## src/rtl/expr_accum.sv

```systemverilog
// rtl/expr_accum.sv - streaming fp32 vector accumulator with interleaved partial sums (optional EXPR_ACCUM_COUNT_EN adds out_count_o)

// Pipelined IEEE-754 single-precision adder, round-to-nearest-even, result LAT cycles after issue.
module fp_add #(
    parameter int LAT = 4
) (
    input  logic        clk_i,
    input  logic        areset_i,
    input  logic [31:0] a_i,
    input  logic [31:0] b_i,
    output logic [31:0] q_o
);
    logic [31:0] pipe_q [LAT];

    function automatic logic [31:0] add_f(input logic [31:0] x, input logic [31:0] y);
        logic [31:0] big, sml;
        logic [7:0]  eb, es, d;
        logic [26:0] mb, ms, m;
        logic [53:0] wide;
        logic [27:0] s;
        logic [9:0]  e;
        logic [24:0] rm;
        logic        up;
        if (x[30:23] == 8'hFF || y[30:23] == 8'hFF) begin
            if ((x[30:23] == 8'hFF && x[22:0] != 23'd0) || (y[30:23] == 8'hFF && y[22:0] != 23'd0) ||
                (x[30:23] == 8'hFF && y[30:23] == 8'hFF && x[31] != y[31]))
                return 32'h7FC00000;
            return (x[30:23] == 8'hFF) ? x : y;
        end
        if (x[30:0] >= y[30:0]) begin
            big = x; sml = y;
        end else begin
            big = y; sml = x;
        end
        // Subnormals use effective exponent 1 with no hidden bit.
        eb = (big[30:23] == 8'd0) ? 8'd1 : big[30:23];
        es = (sml[30:23] == 8'd0) ? 8'd1 : sml[30:23];
        mb = {big[30:23] != 8'd0, big[22:0], 3'b000};
        ms = {sml[30:23] != 8'd0, sml[22:0], 3'b000};
        d  = eb - es;
        if (d > 8'd27) d = 8'd27;
        wide = {ms, 27'd0} >> d;
        ms   = wide[53:27] | {26'd0, |wide[26:0]};
        s = (big[31] ^ sml[31]) ? ({1'b0, mb} - {1'b0, ms}) : ({1'b0, mb} + {1'b0, ms});
        // Exact cancellation yields +0; only -0 + -0 stays negative.
        if (s == 28'd0) return {big[31] & sml[31], 31'd0};
        e = {2'b00, eb};
        if (s[27]) begin
            m = s[27:1] | {26'd0, s[0]};
            e = e + 10'd1;
        end else begin
            m = s[26:0];
            for (int i = 0; i < 26; i++) begin
                if (!m[26] && e > 10'd1) begin
                    m = {m[25:0], 1'b0};
                    e = e - 10'd1;
                end
            end
        end
        up = m[2] & (m[1] | m[0] | m[3]);
        rm = {1'b0, m[26:3]} + {24'd0, up};
        if (rm[24]) begin
            rm = rm >> 1;
            e  = e + 10'd1;
        end
        if (e >= 10'd255) return {big[31], 8'hFF, 23'd0};
        return {big[31], rm[23] ? e[7:0] : 8'd0, rm[22:0]};
    endfunction

    // Compute in the first stage, then carry the result down the delay line.
    always_ff @(posedge clk_i or posedge areset_i) begin
        if (areset_i) begin
            for (int i = 0; i < LAT; i++) pipe_q[i] <= 32'd0;
        end else begin
            pipe_q[0] <= add_f(a_i, b_i);
            for (int i = 1; i < LAT; i++) pipe_q[i] <= pipe_q[i-1];
        end
    end

    assign q_o = pipe_q[LAT-1];
endmodule

module expr_accum #(
    parameter int ADD_LAT = 4
) (
    input  logic        clk_i,
    input  logic        reset_i,
    input  logic        in_valid_i,
    input  logic [31:0] in_data_i,
    input  logic        in_last_i,
    output logic        in_ready_o,
    output logic        out_valid_o,
    output logic [31:0] out_sum_o,
    output logic        drop_err_o
`ifdef EXPR_ACCUM_COUNT_EN
    ,
    output logic [15:0] out_count_o
`endif
);
    typedef enum logic [1:0] {S_ACCUM, S_DRAIN, S_REDUCE, S_DONE} state_t;

    localparam logic [3:0] LAST_CNT = 4'(ADD_LAT - 1);
    localparam logic [3:0] K_MAX    = 4'(ADD_LAT);
    localparam int         PS1      = (ADD_LAT > 1) ? 1 : 0;

    state_t                  state_q;
    logic [ADD_LAT-1:0]      ring_q;
    logic [ADD_LAT*32-1:0]   psum_q;
    logic [3:0]              cnt_q, k_q;
    logic                    in_ready_q, out_valid_q, drop_err_q;
    logic [31:0]             out_sum_q;
    logic [31:0]             add_a_d, add_b_d, add_q, cap_d;
    logic                    tail, accept, finish_d;
`ifdef EXPR_ACCUM_COUNT_EN
    logic [15:0]             elem_cnt_q, out_count_q;
`endif

    fp_add #(.LAT(ADD_LAT)) u_add (
        .clk_i    (clk_i),
        .areset_i (reset_i),
        .a_i      (add_a_d),
        .b_i      (add_b_d),
        .q_o      (add_q)
    );

    assign tail   = ring_q[ADD_LAT-1];
    assign cap_d  = tail ? add_q : 32'd0;
    assign accept = in_valid_i & in_ready_q;

    // Adder operand selection: feedback loop while accumulating, chained pair-sums while reducing.
    always_comb begin
        add_a_d  = 32'd0;
        add_b_d  = 32'd0;
        finish_d = 1'b0;
        case (state_q)
            S_ACCUM: begin
                add_a_d = accept ? in_data_i : 32'd0;
                add_b_d = cap_d;
            end
            S_DRAIN: begin
                if (cnt_q == LAST_CNT) begin
                    if (ADD_LAT == 1) begin
                        finish_d = 1'b1;
                    end else begin
                        // The last slot is still being captured, so forward it directly.
                        add_a_d = psum_q[31:0];
                        add_b_d = (ADD_LAT == 2) ? cap_d : psum_q[PS1*32 +: 32];
                    end
                end
            end
            S_REDUCE: begin
                if (cnt_q == LAST_CNT) begin
                    if (k_q == K_MAX) begin
                        finish_d = 1'b1;
                    end else begin
                        add_a_d = add_q;
                        add_b_d = psum_q[k_q*32 +: 32];
                    end
                end
            end
            default: ;
        endcase
    end

    // Control FSM with registered handshake and result outputs.
    always_ff @(posedge clk_i or posedge reset_i) begin
        if (reset_i) begin
            state_q     <= S_ACCUM;
            ring_q      <= '0;
            psum_q      <= '0;
            cnt_q       <= 4'd0;
            k_q         <= 4'd0;
            in_ready_q  <= 1'b1;
            out_valid_q <= 1'b0;
            out_sum_q   <= 32'd0;
            drop_err_q  <= 1'b0;
`ifdef EXPR_ACCUM_COUNT_EN
            elem_cnt_q  <= 16'd0;
            out_count_q <= 16'd0;
`endif
        end else begin
            out_valid_q <= 1'b0;
            if (in_valid_i && !in_ready_q) drop_err_q <= 1'b1;
            if (finish_d) begin
                state_q     <= S_DONE;
                out_valid_q <= 1'b1;
                out_sum_q   <= (state_q == S_DRAIN) ? cap_d : add_q;
`ifdef EXPR_ACCUM_COUNT_EN
                out_count_q <= elem_cnt_q;
`endif
            end
            case (state_q)
                S_ACCUM: begin
                    ring_q <= (ring_q << 1) | ADD_LAT'(accept | tail);
`ifdef EXPR_ACCUM_COUNT_EN
                    if (accept && elem_cnt_q != 16'hFFFF) elem_cnt_q <= elem_cnt_q + 16'd1;
`endif
                    if (accept && in_last_i) begin
                        state_q    <= S_DRAIN;
                        in_ready_q <= 1'b0;
                        cnt_q      <= 4'd0;
                    end
                end
                S_DRAIN: begin
                    ring_q                 <= ring_q << 1;
                    psum_q[cnt_q*32 +: 32] <= cap_d;
                    cnt_q                  <= cnt_q + 4'd1;
                    if (cnt_q == LAST_CNT && ADD_LAT > 1) begin
                        state_q <= S_REDUCE;
                        cnt_q   <= 4'd0;
                        k_q     <= 4'd2;
                    end
                end
                S_REDUCE: begin
                    cnt_q <= cnt_q + 4'd1;
                    if (cnt_q == LAST_CNT) begin
                        cnt_q <= 4'd0;
                        k_q   <= k_q + 4'd1;
                    end
                end
                default: begin
                    state_q    <= S_ACCUM;
                    ring_q     <= '0;
                    in_ready_q <= 1'b1;
`ifdef EXPR_ACCUM_COUNT_EN
                    elem_cnt_q <= 16'd0;
`endif
                end
            endcase
        end
    end

    assign in_ready_o  = in_ready_q;
    assign out_valid_o = out_valid_q;
    assign out_sum_o   = out_sum_q;
    assign drop_err_o  = drop_err_q;
`ifdef EXPR_ACCUM_COUNT_EN
    assign out_count_o = out_count_q;
`endif
endmodule

```

## config.mk

```make
export PLATFORM = asap7
export DESIGN_NAME = expr_accum
export DESIGN_NICKNAME = d
export VERILOG_FILES = /design/src/rtl/expr_accum.sv
export SDC_FILE = /design/constraint.sdc
export NUM_CORES = 2
export LEC_CHECK = 0
export ABC_AREA = 1
export BUFFER_PORTS_ARGS = -buffer_cell BUFx2_ASAP7_75t_R
export CELL_PAD_IN_SITES_DETAIL_PLACEMENT = 1
export CELL_PAD_IN_SITES_GLOBAL_PLACEMENT = 2
export CORE_UTILIZATION = 45
export CORNER = BC
export CTS_CLUSTER_SIZE = 10
export DETAILED_ROUTE_END_ITERATION = 10
export PLACE_DENSITY_LB_ADDON = 0.1
export REMOVE_ABC_BUFFERS = 1
export SYNTH_ARGS = -nofsm -noshare
export SYNTH_HDL_FRONTEND = slang
export SYNTH_SLANG_ARGS = --single-unit
```

## constraint.sdc

```tcl
# times in ps, capacitances in fF
create_clock -name clk_i -period 8280 [get_ports clk_i]
set_input_delay 828 -clock clk_i [delete_from_list [all_inputs] [get_ports clk_i]]
set_output_delay 828 -clock clk_i [all_outputs]
set_load 2 [all_outputs]
```

Word-level counts from Yosys, hierarchy flattened
Cells that the tools add are included.

operators by class
  add/subtract/negate cells = 35
  magnitude comparators = 29
  equality and inequality tests = 10
  shifts and indexed selects = 4
  multiplexer cells = 270
  bitwise gates (word level) = 11
  reduce and logical (&&, ||, !) cells = 77

operators by type and width
  cell                         number
  $mux W27                     104
  $mux W10                     107
  $mux W32                     22
  $gt A10 B1 Y1 const B        25
  $sub A10 B1 Y10 const B      25
  $pmux W32 S3                 2
  $bwmux W128                  1
  $shift A32 B34 Y128 const A  1
  $shiftx A128 B10 Y32         1
  $shiftx A32 B34 Y128         1
  $mux W24                     3
  $or A27 B1 Y27               2
  $shr A54 B8 Y54              1
  $reduce_bool A23 Y1          2
  $mux W8                      5
  $neg A9 Y34                  1
  $logic_and A1 B1 Y1          32
  $ge A31 B31 Y1               1
  $add A27 B27 Y28             1
  $logic_not A28 Y1            1
  $mux W28                     1
  $sub A27 B27 Y28             1
  $logic_not A1 Y1             27
  $reduce_or A27 Y1            1
  36 further kinds             68

word-level totals
  flip-flop bits (word level) = 305
  input port bits = 36
  output and inout bits = 35
  word-level logic and storage cells = 449

Logic depth before layout (Yosys ltp)
  word-level depth = 189
  depth in mapped cells = 190

Hierarchy
From an unflattened synthesis, not the netlist that was laid out.

unflattened totals
  cell total of the unflattened synthesis = 6309
  area, all modules = 705.774 µm²

modules (own cells, without submodules)
  module      instances  cells an instance  area an instance (µm²)  seq. area each (µm²)
  fp_add      1          4815               504.541                 48.522
  expr_accum  1          1494               201.233                 67.097

Worst setup path before layout
No wires, ideal clock.

  path kind = input to register
  start = input in_valid_i
  end = register u_add.pipe_q[118] (netlist name)
  library setup time = 15.1 ps
  data arrival time = 3836.9 ps
  path slack = 4428.0 ps
  stages = 170
  path buffers = 11
  cell sequence = INVx1 -> NOR2x1 -> NAND2x1 -> NOR2x1 -> AOI21x1 -> NAND2x2 -> XOR2x2 -> NOR2x2 -> INVx2 -> NOR2x1 -> NAND2x2 -> NOR2x1 -> OAI21x1 -> NAND2x1 -> NAND2x1 -> NAND2x1 -> NOR2x1 -> NAND2x1 -> (+134 left out) -> NOR2x1 -> AOI21x1 -> OAI21x1 -> AOI21x1 -> AOI21x1 -> BUFx6f -> AOI21x1 -> AOI21x1 -> NAND2x1 -> NOR2x2 -> NAND2x1 -> NOR2x1 -> NAND2x1 -> INVx1 -> AOI21x1 -> OAI21x1 -> BUFx6f -> OAI21x1

between the ends
  word-level cells in the longest chain between the ends = 187
  elaborated cells between the ends (all ways) = 377

ends and longest elaborated chain
  what                                        RTL line  text
  start: declaration                          88        input logic in_valid_i,
  $and A1 B1 Y1 *                             128       assign accept = in_valid_i & in_ready_q;
  $mux W32 *                                  137       add_a_d = accept ? in_data_i : 32'd0;
  $pmux W32 S3 *                              135       case (state_q)
  $ge A31 B31 Y1                              30        if (x[30:0] >= y[30:0]) begin
  $mux W32 (2 in a row)                       30
  $logic_not A8 Y1, on equally long branches  36, 37
  $mux W8, on equally long branches           36, 37
  $sub A8 B8 Y8                               40        d = eb - es;
  (+170 left out)                             -
  $mux W10                                    30
  $ge A10 B8 Y1                               66        if (e >= 10'd255) return {big[31], 8'hFF, 23'd0};
  $mux W1                                     66
  $mux W1                                     47        e = {2'b00, eb};
  $mux W1                                     30
  $mux W32                                    67        return {big[31], rm[23] ? e[7:0] : 8'd0, rm[22:0]};
  $mux W32                                    47
  $mux W32 *                                  30
  end: declaration                            13        logic [31:0] pipe_q [LAT];

Every way passes the cells marked *; elsewhere a longest branch is shown, timed or not. The select of a mux whose other input is x is not followed.
A chain may end at the register's enable or synchronous reset.

Final worst setup path
  start = input in_valid_i
  end = register u_add.pipe_q[104] (netlist name)

The elaborated chain is that of the path after synthesis.

==> results.cfg <==
[cts]
htree_num_levels = 2
cts_root_buf = BUFx8
path_clk_slew_ps = 9
tritoncts = built
clockBufferDepth = 3
cts_inserted_buffers = 36
post-cts-setup-buffers = 0
cts_resized = 0
cts.sinks = 305
clk_latency_ps = 71
cts_hold_repair.buffers = 0

[route]
drt_first_iter_violations = 905
count_of_unresolved_drc_violations_after_routing = 0
detailed_routing_iterations_pass_1 = 4
vias = 50500
drt-total-wl_um = 18000
avgRoutedWirePerCell_um = 2.73
detail_route.vias_per_cell = 7.65
ant_nets = 0

[floorplan]
fp.dieW_um = 40.5
floorplan.core_area_um2 = 1470
floorplan.die.height_um = 40.5
num_io_pins = 71
initial_core_util_pct = 45.3
fp-row-count = 142
floorplan.die_area_um2 = 1640

[sta]
setup_total_negative_slack_ps = 0
hold_viol_final = 0
period_minus_slack_ps = 5576
worst-slew-pin-transition_ps = 295
skew_ps = 7.20
final-max-slew-violation-count = 0
finalSetupViolations = 0
rsz_0062_raised_after_global_routing = false
headroom_to_the_max_slew_limit_pct = 7.84
final_min_period_over_clock_period_pct = 67.3
fmaxAchievable_ghz = 0.179
setup_slack_ps = 2704

[yosys]
synth.distinct_cells = 55
synthFlopType = DFFASRHQNx1
post_synth_main_area_contributors = DFFASRHQNx1 (17%), NOR2x1 (12%), NAND2x1 (11%), AOI21x1 (9.1%), OAI21x1 (8.8%)
yosysTopAreaCellShare_pct = 17.3
postSynthCellCount = 6057
synth_area_um2 = 668
synthesis.area_per_instance_um2 = 0.110
synth.most_common_cell = NOR2x1
synth_seq_cells = 305
yosysSeqAreaShare_pct = 17.3
yosysWarnings = 1
async_set_or_reset_register_ratio_after_synthesis_pct = 100
netlist_top_cells_count = NOR2x1 (898), NAND2x1 (842), INVx1 (754), AOI21x1 (521), OAI21x1 (506)
synth_area_leader_cell = DFFASRHQNx1

[setup_path]
timing.critical_path.required_ps = 8330
setup.worst_path.end = u_add.pipe_q[104]
capturing_point_of_the_worst_reg2reg_path = u_add.pipe_q[104]
critical_path_origin = in_valid_i
crit_path_frequent_cell = NAND2x1
r2r_cells = 164
timing.reg2reg.setup_slack_ps = 3328
critical_path.startpoint_type = input pin
arrival_time_reported_for_the_critical_path_endpoint_ps = 5627
worst-setup-path-type = in2reg
timing.critical_path.fanout_max = 51
slowest_stage = NOR2x2
cp-end-kind = flip-flop
largest_incremental_delay_on_the_critical_path_ps = 135
crit-reg2reg-launch = cnt_q[0]

[global_route]
grt_overflow_total = 0
grtUsageTotal_pct = 12.9
first_pass_grt_wire_length_um = 26900
pin_count_of_the_biggest_net_entering_global_routing = 127
first_global_vias = 46700

[placement]
detailedPlacementHpwl_um = 14400
portBuffers = 70
detailedPlace.worstSlack_ps = 2683
gp_routability_congestion = 0.616

[min_path]
min-delay-path-class = reg2reg
worst_hold_path.num_cells = 1

[layout]
n_antenna_cell = 0
area.growth.synth_to_final_pct = 2.72
utilization_pct = 46.5
final_nets = 6278
layout-drive-gt1-share_pct = 18.4

[pwr]
power_density_nw_per_um2 = 141
p_leak_uw = 0.480
worst_vdd_ir_v = 0.000221

[flow_run]
max_cap_violations = 0

[status]
outcome = completed
==> cells by family (layout without fill, tap and decap cells) <==
family          count (synthesis)  count (layout)  share of synthesized area, %
flops                         305             305                          17.3
compound gates               1817            1817                          29.4
other cells                     1             305                       0.00655
buf+inv                      1042             925                          9.28
fa+ha+maj                       6               6                         0.118
simple gates                 2648            2648                          38.1
xor+xnor                      238             238                          5.72
==> worst max-delay path, delay by kind of cell <==
kind,cells,cell delay (ps)
AND/OR/NAND/NOR,89,2116
AO/OA/AOI/OAI,53,1963
buffers and inverters,18,371
XOR/XNOR,4,131
==> cell type report <==
cell class / count / area, um^2
fill: 10700 / 788
multi-input combinational: 4709 / 490
sequential: 305 / 116
inverter: 787 / 35.2
tie: 305 / 13.3
clock buffer: 37 / 11.1
tap: 356 / 10.4
timing repair buffer: 98 / 8.92
clock inverter: 3 / 1.02
==> worst min-delay path by stage <==
stage | slack [ps] | endpoint | startpoint
3_3_place_gp | 31 | u_add.q_o[23] | u_add.pipe_q[55]
2_1_floorplan | 31 | u_add.pipe_q[32] | u_add.pipe_q[64]
4_1_cts | 27 | u_add.pipe_q[84] | u_add.pipe_q[116]
3_5_place_dp | 31 | u_add.q_o[13] | u_add.pipe_q[45]
6_report | 27 | u_add.pipe_q[84] | u_add.pipe_q[116]
5_1_grt | 28 | u_add.pipe_q[84] | u_add.pipe_q[116]
==> power by group <==
part           total (uW)        switching (uW)  internal [uW]
sequential           30.1  0.000000000000000236           30.1
combinational        3.61                  2.78          0.388
clock                62.7                  24.1           38.6
==> per-layer routing <==
metal	up-vias	GRT usage [%]	wire, um
M1	19600	-	-
M2	29000	29.5	7010
M3	1732	29.4	9710
M4	171	1.41	1040
M5	0	1.24	249
M6	0	0	0
M7	-	0	0
==> cell usage in the layout (no fill, tap or decap), types with 4 or more instances in the layout <==
cell type | netlist | routed
XOR2x2 | 201 | 201
AND5x1 | 9 | 9
BUFx6f | 44 | 5
TIEHIx1 | 1 | 305
AO21x1 | 487 | 487
BUFx2 | 92 | 70
AO22x1 | 6 | 6
MAJx2 | 6 | 6
AND3x1 | 125 | 124
DFFASRHQNx1 | 305 | 305
NAND3x1 | 170 | 170
NAND2x2 | 34 | 35
OR2x2 | 119 | 119
NOR3x1 | 63 | 63
OR4x1 | 27 | 27
AND4x1 | 8 | 8
OR3x1 | 20 | 20
NOR2x2 | 45 | 46
AO221x1 | 10 | 10
OAI21x1 | 506 | 506
BUFx3 | 44 | 16
AOI211x1 | 26 | 26
XNOR2x2 | 37 | 37
BUFx8 | 2 | 5
NOR2x1 | 898 | 897
INVx2 | 26 | 27
NAND2x1 | 842 | 841
BUFx12f | 4 | 4
BUFx16f | 1 | 32
AOI21x1 | 521 | 521
OR5x1 | 8 | 8
AND2x2 | 274 | 274
AO32x1 | 4 | 4
INVx1 | 754 | 752
OA21x2 | 246 | 246
==> sequential cells by signal, summed over array words and instances (netlist names) <==
register	count
out_sum_o	32
out_valid_o	1
ring_q	4
psum_q	128
u_add.q_o	32
drop_err_o	1
in_ready_o	1
state_q	2
u_add.pipe_q	96
k_q	4
cnt_q	4
==> metrics by stage <==
stage               std cells  hold slack, ps  instance area, um^2  total power [uW]
CTS                      6599            27.0                  686              96.7
global placement         6552            30.9                  672              34.2
global route             6600            27.7                  686              98.9
floorplan                6106            30.8                  654              33.3
detailed placement       6559            31.2                  673              34.2
finish                   6600            26.6                  686              96.4
Power figures use the tool's default switching activity.
